==> config.mk <==
export PLATFORM = asap7
export DESIGN_NAME = instr_mem_loader
export DESIGN_NICKNAME = d
export VERILOG_FILES = /design/src/rtl/instr_mem_loader.sv
export SDC_FILE = /design/constraint.sdc
export NUM_CORES = 1
export LEC_CHECK = 0
export BUFFER_PORTS_ARGS = -buffer_cell BUFx4_ASAP7_75t_R
export CORE_MARGIN = 1
export CORE_UTILIZATION = 56
export CORNER = TC
export DETAILED_ROUTE_END_ITERATION = 8
export PLACE_DENSITY_LB_ADDON = 0.12
export SYNTH_ARGS = -nofsm -noshare
export SYNTH_HDL_FRONTEND = slang
export SYNTH_SLANG_ARGS = --single-unit
==> constraint.sdc <==
# times in ps, capacitances in fF
create_clock -name i_CLK -period 600 [get_ports i_CLK]
set_input_delay 30 -clock i_CLK [delete_from_list [all_inputs] [get_ports i_CLK]]
set_output_delay 30 -clock i_CLK [all_outputs]
set_load 0.5 [all_outputs]
==> src/rtl/instr_mem_loader.sv <==
// Operator-driven program loader: debounces a push button and writes one DIP-switch
// word per press into instruction memory, holding the CPU in reset for the whole session.
module instr_mem_loader #(
    parameter int ADDR_W          = 8,
    parameter int DATA_W          = 16,
    parameter int DEBOUNCE_CYCLES = 4,   // must be at least 2
    parameter int LAST_ADDR       = 255
) (
    input  logic              i_CLK,
    input  logic              i_RST,
    input  logic              i_START,
    input  logic              i_STROBE,
    input  logic              i_END,
    input  logic [DATA_W-1:0] i_DIP_DATA,
    output logic              o_MEM_WE,
    output logic [ADDR_W-1:0] o_MEM_ADDR,
    output logic [DATA_W-1:0] o_MEM_DATA,
    output logic              o_CPU_HOLD,
    output logic              o_DONE,
    output logic              o_FULL,
    output logic [ADDR_W:0]   o_WORD_COUNT
);

    localparam int CNT_W = $clog2(DEBOUNCE_CYCLES + 1);
    localparam logic [CNT_W-1:0]  DBC_MAX  = CNT_W'(DEBOUNCE_CYCLES);
    localparam logic [CNT_W-1:0]  DBC_ONE  = CNT_W'(1);
    localparam logic [ADDR_W-1:0] LAST     = ADDR_W'(LAST_ADDR);
    localparam logic [ADDR_W-1:0] PTR_ONE  = ADDR_W'(1);
    localparam logic [ADDR_W:0]   WORD_ONE = (ADDR_W + 1)'(1);

    typedef enum logic [2:0] {
        ST_IDLE,
        ST_ARMED,
        ST_DEBOUNCE,
        ST_WRITE,
        ST_WAIT_RELEASE,
        ST_FINISH
    } state_t;

    state_t            state_q;
    logic              sync1_q;
    logic              sync2_q;
    logic [CNT_W-1:0]  dbc_q;
    logic [ADDR_W-1:0] ptr_q;
    logic              mem_we_q;
    logic [ADDR_W-1:0] mem_addr_q;
    logic [DATA_W-1:0] mem_data_q;
    logic              hold_q;
    logic              done_q;
    logic              full_q;
    logic [ADDR_W:0]   count_q;

    logic [CNT_W-1:0]  dbc_inc_d;
    logic [ADDR_W-1:0] ptr_inc_d;
    logic [ADDR_W:0]   count_inc_d;

    assign dbc_inc_d   = dbc_q + DBC_ONE;
    assign ptr_inc_d   = ptr_q + PTR_ONE;
    assign count_inc_d = count_q + WORD_ONE;

    // The same counter serves press debounce and release debounce; the two never overlap.
    always_ff @(posedge i_CLK) begin
        if (!i_RST) begin
            state_q    <= ST_IDLE;
            sync1_q    <= 1'b0;
            sync2_q    <= 1'b0;
            dbc_q      <= '0;
            ptr_q      <= '0;
            mem_we_q   <= 1'b0;
            mem_addr_q <= '0;
            mem_data_q <= '0;
            hold_q     <= 1'b0;
            done_q     <= 1'b0;
            full_q     <= 1'b0;
            count_q    <= '0;
        end else begin
            sync1_q  <= i_STROBE;
            sync2_q  <= sync1_q;
            mem_we_q <= 1'b0;
            done_q   <= 1'b0;

            case (state_q)
                ST_IDLE: begin
                    hold_q <= 1'b0;
                    if (i_START) begin
                        state_q <= ST_ARMED;
                        hold_q  <= 1'b1;
                        ptr_q   <= '0;
                        count_q <= '0;
                        full_q  <= 1'b0;
                    end
                end

                ST_ARMED: begin
                    if (i_END) begin
                        state_q <= ST_FINISH;
                        done_q  <= 1'b1;
                    end else if (sync2_q) begin
                        state_q <= ST_DEBOUNCE;
                        dbc_q   <= DBC_ONE;
                    end
                end

                // END is deliberately not looked at here; a held END wins once back in ARMED.
                ST_DEBOUNCE: begin
                    if (!sync2_q) begin
                        state_q <= ST_ARMED;
                    end else if (dbc_inc_d == DBC_MAX) begin
                        state_q    <= ST_WRITE;
                        mem_we_q   <= 1'b1;
                        mem_addr_q <= ptr_q;
                        mem_data_q <= i_DIP_DATA;
                    end else begin
                        dbc_q <= dbc_inc_d;
                    end
                end

                ST_WRITE: begin
                    count_q <= count_inc_d;
                    if (ptr_q == LAST) begin
                        full_q  <= 1'b1;
                        state_q <= ST_FINISH;
                        done_q  <= 1'b1;
                    end else begin
                        ptr_q   <= ptr_inc_d;
                        dbc_q   <= '0;
                        state_q <= ST_WAIT_RELEASE;
                    end
                end

                ST_WAIT_RELEASE: begin
                    if (i_END) begin
                        state_q <= ST_FINISH;
                        done_q  <= 1'b1;
                    end else if (sync2_q) begin
                        dbc_q <= '0;
                    end else if (dbc_inc_d == DBC_MAX) begin
                        state_q <= ST_ARMED;
                    end else begin
                        dbc_q <= dbc_inc_d;
                    end
                end

                ST_FINISH: begin
                    hold_q  <= 1'b0;
                    state_q <= ST_IDLE;
                end

                default: begin
                    state_q <= ST_IDLE;
                    hold_q  <= 1'b0;
                end
            endcase
        end
    end

    assign o_MEM_WE     = mem_we_q;
    assign o_MEM_ADDR   = mem_addr_q;
    assign o_MEM_DATA   = mem_data_q;
    assign o_CPU_HOLD   = hold_q;
    assign o_DONE       = done_q;
    assign o_FULL       = full_q;
    assign o_WORD_COUNT = count_q;

endmodule

==> impl_metrics.csv, run 1 <==
group,metric,value,unit
synth,syn_avg_cell_area,0.122,sq um
routing,dr.first_iter.drc_count,58,
finish,num_antenna_cells,0,
pwr,vdd_drop_max,1.58,mV
critical_path,start_kind,"flop",
clocking,clock_latency,59,ps
grt,grt_start_max_net_pins,40,
clocking,cts.path.max_buffers,2,
critical_path,crit_chain,"INVx2 > AND4x1 > NAND2x1 > OA211x2",
min_path,hold_class,"in -> reg",
routing,vias,2781,
floorplan,fp.dieH,10.1,um
clocking,htreeDepth,2,
pwr,powerDensity,4210,nW/um^2
pwr,p_sw_share,23.5,%
sta,setup_viol,0,
routing,drtPass1Iterations,2,
sta,rsz0062_at_grt,"false",
floorplan,core,63.4,sq um
finish,fillers,360,
floorplan,die_x,10.1,um
finish,design_area,45.1,sq um
routing,wl_m2,265,um
critical_path,cp_max_fo,26,
clocking,cts_tree,"done",
clocking,clkTransAtPathRegs,47,ps
pwr,p_clk_share,32.0,%
pwr,combPwrFrac,11.4,%
finish,fin_cells,425,
critical_path,criticalPathCategory,"reg -> reg",
routing,wl_per_cell,1.58,um
synth,ys_warn_count,1,
clocking,cts_sinks,53,
floorplan,initial_core_util,58.5,%
finish,fin_util,71.2,%
critical_path,cp_top_family,"simple AND/OR/NAND/NOR gates",
routing,postRouteAntennaNets,0,
pwr,switchingPower,44.7,uW
sta,setup-tns-final,0,ps
placement,placed_cell_area,43.0,sq um
synth,syn_inst,305,
critical_path,cp_slowest_cell,"AND4x1",
finish,drive_above_1_share,39.2,%
critical_path,cp.arrival,461,ps
synth,synth-seq-cells,53,
sta,fin_crit,403,ps
placement,gp_congestion,0.513,
pwr,p_leak,0.0472,uW
sta,hold_violations,0,
synth,synth_nets,326,
sta,slew-limit-headroom,40.2,%
routing,wl,671,um
placement,post-place-cells,400,
grt,grt_pass1_wl,1110,um
floorplan,rows,29,
critical_path,required,658,ps
clocking,root_buffer,"BUFx2",
synth,yosysUniqueCellTypes,29,
floorplan,ios,58,
finish,syn2layout_area_growth,21.7,%
sta,period_share,67.2,%
finish,fin_nets,387,
pwr,seq_power_share,56.6,%
routing,vias_per_cell,6.54,
critical_path,slowest_delay,108,ps
sta,tightestPinTransition,191,ps
sta,fin_skew,5.98,ps
grt,grt.total_usage,8.28,%
clocking,cts_resized,0,
placement,detailed_place_hpwl,476,um
grt,overflow,0,
synth,ys_seq_area_share,41.7,%
critical_path,endpoint_kind,"flop",
placement,io_buffers,57,
critical_path,path_buf_inv,1,
sta,drv_slew,0,
finish,final_cell_mix,"BUFx4 (57), INVx1 (55), DFFHQNx1 (53)",
clocking,cts_buffers,5,
status,outcome,"finished, final reports clean",
synth,synthesis.area,37.1,sq um
pwr,power.internal,145,uW
routing,dr_wl_m3,302,um
sta,max_clock_freq,2480,MHz
finish,final_common_cell,"BUFx4",
grt,grt_pass1_vias,2527,
routing,drc,0,
job,cap_violations,0,
routing,wl_m4,75,um
floorplan,dieArea,103,sq um
-- flip-flops by register name, summed over array words and instances, names as in the netlist --
register      flops
o_MEM_DATA       16
o_WORD_COUNT      9
o_MEM_ADDR        8
ptr_q             8
dbc_q             3
state_q           3
o_CPU_HOLD        1
o_DONE            1
o_FULL            1
o_MEM_WE          1
sync1_q           1
sync2_q           1
-- stage by stage --
| stage | hold WS (ps) | setup WS, ps | power [uW] |
|---|---|---|---|
| final | 5.69 | 197 | 190 |
| after detailed placement | 49.6 | 208 | 132 |
| after floorplan | 36.0 | 323 | 128 |
| after global placement | 49.6 | 210 | 132 |
| after CTS | 1.48 | 201 | 189 |
| after global routing | 0.850 | 181 | 195 |
-- cells in the mapped netlist (all sizes together) --
cell type   n  area share, %
DFFHQN     53             42
OA211      30            9.4
AND2       10            2.4
BUF        20            4.5
OR2         6            1.5
AND3       10            2.4
AO32        1           0.31
AND4        5            1.4
OA21       10            2.8
AND5        1           0.31
OR4         8            2.2
AOI21       7            2.2
XNOR2       2           0.86
AO21       39            9.2
NAND2      11            2.6
OAI21       5            1.6
INV        56            6.6
OR5         1           0.31
MAJ         1           0.35
XOR2        1           0.43
OR3        12            2.8
NOR2       14            3.3
AO22        1           0.35
AO31        1           0.63
-- tightest hold or removal path, cell delays in order --
cell	delay, ps
BUFx2	15
BUFx4	23
AND2x2	19
-- per-layer routing --
layer  vias up  GRT usage (%)  part of all wire (%)
M7           -              0                     0
M6           0              0                     0
M5           0           3.21                   4.2
M4          35           3.08                    11
M3         163           15.3                    45
M2        1440           19.0                    39
M1        1143              -                     -
-- path summary, 6_finish.rpt --
path	slack, ps	startpoint	to	cells after the start
worst min register to register	46	sync1_q	sync2_q	1
worst min-delay path	6	i_STROBE	sync1_q	3
worst max register to register	197	state_q[1]	o_MEM_DATA[15]	4
worst max-delay path	197	state_q[1]	o_MEM_DATA[15]	4
-- what timing repair did --
action                                 CTS  global route
hold buffers                             1            16
setup buffers                            0             0
endpoints found under the hold margin    1            16
-- final cells by class --
| type | instances | area [sq um] | share of cell area (%) |
|---|---|---|---|
| multi-input combinational | 176 | 17.5 | 38.8 |
| sequential | 53 | 15.5 | 34.2 |
| timing repair buffer | 74 | 7.06 | 15.6 |
| inverter | 56 | 2.46 | 5.46 |
| tap | 58 | 1.69 | 3.75 |
| clock buffer | 8 | 0.948 | 2.10 |
-- power by group through the flow --
| stage | Combinational [uW] | Clock [uW] | Sequential (uW) |
|---|---|---|---|
| 6_report | 21.7 | 60.8 | 108 |
| 5_1_grt | 22.8 | 64.5 | 108 |
| 4_1_cts | 20.0 | 61.2 | 108 |
| 3_5_place_dp | 19.8 | 0 | 113 |
| 3_3_place_gp | 19.8 | 0 | 112 |
| 2_1_floorplan | 17.3 | 0 | 111 |
-- cells by family after synthesis --
kind of cell               Yosys count  share of synthesized area [%]
AOI/OAI and AO/OA                   94                           26.4
and+or+nand+nor                     78                           19.1
buffers and inverters               76                           11.1
DFF                                 53                           41.7
xor gates and xnor gates             3                           1.30
adders and majority gates            1                          0.354
Note: power is estimated with default switching activity, not from simulation.
==> inputs of run 2 (changes only) <==
- CORE_UTILIZATION: 56 -> 55
- clock period: 600 -> 390 ps (I/O delays scaled with it)
==> run 2 against run 1 <==
  * Register-to-register slack worse by 120 ps
  * Combinational power grew 64%
  * Worst hold slack improved by 1.5 ps
  * Critical path depth is 1 higher
  * Die area rose by 1.4%
  * Largest power group unchanged
==> impl_metrics.csv, run 2 (synthesized netlist as in run 1, its figures left out) <==
group,metric,value,unit
clocking,htreeDepth,2,
critical_path,cp.arrival,370,ps
routing,dr.first_iter.drc_count,72,
sta,drv_slew,0,
sta,setup_slack,81.1,ps
grt,overflow,0,
pwr,p_clk_share,32.4,%
grt,grt_pass1_wl,1120,um
clocking,postCtsSetupBuffers,0,
floorplan,initial_core_util,56.2,%
min_path,hold_start,"i_RST",
sta,hold_violations,0,
sta,tightestPinTransition,165,ps
pwr,combPwrFrac,12.0,%
routing,vias_per_cell,6.37,
sta,hold_slack,7.16,ps
critical_path,cp_max_fo,12,
routing,wl_per_cell,1.57,um
clocking,clock_latency,58,ps
routing,vias,2752,
finish,drive_above_1_share,40.1,%
grt,grt.total_usage,8.28,%
critical_path,reg2reg_from,"state_q[0]",
clocking,cts.path.max_buffers,2,
pwr,vdd_drop_max,2.06,mV
routing,drc,0,
critical_path,crit_chain,"OR2x4 > OR5x1 > OA211x2 > OR2x2 > OA211x2",
critical_path,r2r-end,"dbc_q[0]",
sta,rsz0062_at_grt,"false",
status,outcome,"finished, final reports clean",
floorplan,die_x,10.2,um
critical_path,reg2reg_slack,81,ps
sta,period_share,79.2,%
placement,detailed_place_hpwl,474,um
critical_path,crit_path_start,"state_q[0]",
floorplan,core,66.0,sq um
grt,grt_start_max_net_pins,40,
clocking,cts_buffers,5,
placement,io_buffers,57,
floorplan,dieArea,104,sq um
routing,wl_m2,272,um
sta,max_clock_freq,3240,MHz
min_path,whs_endpoint,"o_WORD_COUNT[3]",
min_path,min_path_cells,2,
clocking,cts_sinks,53,
pwr,switchingPower,70.4,uW
sta,setup-tns-final,0,ps
clocking,cts_tree,"done",
routing,dr_wl_m3,322,um
finish,fin_cells,432,
sta,slew-limit-headroom,48.3,%
routing,top_layer,"M5",
critical_path,criticalPathCategory,"reg -> reg",
critical_path,r2r_cells,5,
finish,syn2layout_area_growth,23.1,%
clocking,clkTransAtPathRegs,48,ps
floorplan,ios,58,
placement,gp_congestion,0.515,
finish,num_antenna_cells,0,
pwr,p_leak,0.0480,uW
critical_path,endpoint_kind,"flop",
critical_path,required,451,ps
min_path,hold_class,"in -> reg",
placement,post-place-cells,406,
pwr,p_sw_share,23.8,%
routing,wl,680,um
pwr,seq_power_share,55.6,%
grt,grt_pass1_vias,2669,
routing,postRouteAntennaNets,0,
floorplan,fp.dieH,10.2,um
critical_path,cp_slowest_cell,"DFFHQNx1",
sta,fin_skew,6.09,ps
sta,fin_crit,309,ps
finish,largest_reg_flops,16,
pwr,powerDensity,6470,nW/um^2
critical_path,cp_common_cell,"OA211x2",
finish,fin_nets,392,
placement,dp_slack,84.2,ps
pwr,power.internal,225,uW
finish,final_common_cell,"BUFx4",
critical_path,start_kind,"flop",
clocking,root_buffer,"BUFx2",
finish,final_cell_mix,"BUFx4 (57), INVx1 (55), DFFHQNx1 (53)",
floorplan,rows,30,
sta,setup_viol,0,
job,cap_violations,0,
routing,wl_m4,58,um
critical_path,slowest_delay,97,ps
routing,drtPass1Iterations,3,
-- run 2: worst max-delay path by stage --
stage | endpoint | cells past startpoint
finish | dbc_q[0] | 5
global route | dbc_q[0] | 5
detailed placement | dbc_q[0] | 5
CTS | dbc_q[0] | 5
floorplan | dbc_q[0] | 5
global placement | dbc_q[0] | 5
-- run 2: final cells by class --
type / count / area (sq um)
Multi-Input combinational cell: 176 / 17.5
Inverter: 56 / 2.46
Timing Repair Buffer: 79 / 7.48
Clock inverter: 1 / 0.0729
Tap cell: 60 / 1.75
Clock buffer: 7 / 0.919
Fill cell: 365 / 20.4
Sequential cell: 53 / 15.5
-- run 2: per-layer routing --
| metal | GRT usage [%] | up-vias |
|---|---|---|
| M7 | 0 | - |
| M6 | 0 | 0 |
| M5 | 2.71 | 0 |
| M4 | 2.52 | 37 |
| M3 | 16.3 | 143 |
| M2 | 18.9 | 1419 |
| M1 | - | 1153 |
-- run 2: through the flow --
stage                     cell area, sq um  util, %  total power [uW]
after floorplan                       37.1        -               197
after global placement                43.4     65.7               204
after detailed placement              43.4     65.7               204
after CTS                             45.7     69.1               297
after global routing                  45.7     69.1               303
final                                 45.7     69.1               295
-- run 2: power by group through the flow --
stage | Sequential [uW] | Clock (uW) | Combinational [uW]
after CTS | 164 | 96.7 | 35.5
after global routing | 165 | 102 | 37.2
after global placement | 172 | 0 | 32.3
after detailed placement | 172 | 0 | 32.5
final | 164 | 95.6 | 35.5
after floorplan | 170 | 0 | 26.5
-- run 2: timing repair --
item / in CTS / in global routing
hold buffers: 18 / 0
resized for setup: 0 / 0
endpoints found under the hold margin: 17 / 0
-- run 2: worst max-delay path: cells and delay by family, from the launching register on --
kind               cells  cell delay (ps)
DFF                    1               97
AOI/OAI and AO/OA      2               82
and+or+nand+nor        3              133
==> inputs of run 3 (changes only) <==
- clock period: 390 -> 310 ps (I/O delays scaled with it)
==> run 3 against run 2 <==
  * Final area is 0.16% higher
  * Critical path type unchanged
  * Largest cell class unchanged
  * First-iteration DRC count shrank 40%
  * Die area unchanged
  * Via count is 5.6% higher
  * Largest power group unchanged
==> impl_metrics.csv, run 3 (synthesized netlist as in run 1, its figures left out) <==
group,metric,value,unit
status,outcome,"finished, final reports clean",
clocking,htreeDepth,2,
pwr,powerDensity,7480,nW/um^2
grt,grt_pass1_wl,1180,um
floorplan,rows,30,
finish,fin_nets,397,
routing,drtPass1Iterations,5,
routing,dr.first_iter.drc_count,43,
floorplan,fp.dieH,10.2,um
floorplan,ios,58,
critical_path,slowest_delay,92,ps
clocking,clock_latency,58,ps
sta,fin_skew,6.58,ps
pwr,p_leak,0.0483,uW
finish,final_cell_mix,"BUFx4 (57), INVx1 (55), DFFHQNx1 (53)",
sta,fin_crit,295,ps
finish,largest_reg_flops,16,
grt,grt.total_usage,8.84,%
placement,io_buffers,57,
routing,drc,0,
routing,wl,711,um
routing,vias,2907,
min_path,hold_class,"in -> reg",
clocking,cts_resized,0,
critical_path,cp_max_fo,24,
finish,final_common_cell,"BUFx4",
grt,grt_start_max_net_pins,40,
pwr,vdd_drop_max,3.09,mV
critical_path,cp_top_family,"simple AND/OR/NAND/NOR gates",
finish,drive_above_1_share,40.8,%
finish,fin_cells,437,
finish,num_antenna_cells,0,
clocking,postCtsSetupBuffers,0,
critical_path,path_buf_inv,1,
placement,post-place-cells,411,
grt,overflow,0,
sta,setup-tns-final,0,ps
placement,detailed_place_hpwl,515,um
sta,max_clock_freq,3390,MHz
critical_path,criticalPathCategory,"reg -> reg",
critical_path,cp_slowest_cell,"DFFHQNx1",
sta,drv_slew,0,
placement,placed_cell_area,43.8,sq um
finish,design_area,45.7,sq um
sta,hold_violations,0,
critical_path,endpoint_kind,"flop",
sta,setup_viol,0,
placement,gp_congestion,0.533,
critical_path,required,354,ps
sta,hold_slack,2.33,ps
routing,vias_per_cell,6.65,
critical_path,start_kind,"flop",
clocking,cts_sinks,53,
floorplan,initial_core_util,56.2,%
routing,postRouteAntennaNets,0,
sta,rsz0062_at_grt,"false",
routing,wl_per_cell,1.63,um
clocking,clkTransAtPathRegs,44,ps
critical_path,crit_chain,"INVx2 > AND4x1 > NAND2x1 > OA211x2",
floorplan,core,66.0,sq um
clocking,root_buffer,"BUFx2",
finish,syn2layout_area_growth,23.3,%
floorplan,dieArea,104,sq um
sta,slew-limit-headroom,48.9,%
clocking,cts_tree,"done",
grt,grt_pass1_vias,2782,
clocking,cts_buffers,5,
sta,tightestPinTransition,164,ps
job,cap_violations,0,
critical_path,cp.arrival,339,ps
clocking,cts.path.max_buffers,2,
sta,period_share,95.1,%
floorplan,die_x,10.2,um
## run 3: layout make-up
cell class              count  area [sq um]
fillers                   385          20.3
flip-flops and latches     53          15.5
inverters                  56          2.46
repair buffers             84          7.92
multi-input cells         176          17.5
well taps                  60          1.75
clock buffers               7         0.554
clock inverters             1        0.0729
## run 3: metal layers
metal,track usage (%),routed length (um),vias to the layer above
M3,18.2,350,172
M4,3.00,73,34
M6,0,0,0
M7,0,0,-
M5,2.67,27,0
M1,-,-,1163
M2,19.1,260,1538
## run 3: final timing paths
kind / start / endpoint / slack [ps] / cells past startpoint
worst max-delay path: state_q[1] / o_MEM_ADDR[5] / 15 / 4
worst min-delay path: i_RST / o_DONE / 2 / 2
worst max register to register: state_q[1] / o_MEM_ADDR[5] / 15 / 4
worst min register to register: sync1_q / sync2_q / 49 / 1
## run 3: where the power goes
group / internal [uW] / switching [uW] / total, uW
clock network: 26.9 / 62.7 / 89.7
logic: 24.5 / 22.3 / 46.9
registers: 203 / 2.15 / 206
total: 255 / 87.2 / 342
## run 3: timing repair
action / 4_1_cts / 5_1_grt
hold endpoints to repair: 17 / 0
hold buffers: 18 / 0
setup endpoints to repair: 0 / 0
## run 3: stage by stage
stage	util, %	setup slack (ps)	power, uW
detailed placement	66.3	22.4	258
floorplan	-	33.4	248
global route	69.2	7.15	350
CTS	69.2	18.9	343
finish	69.2	15.2	342
global placement	66.3	23.7	258
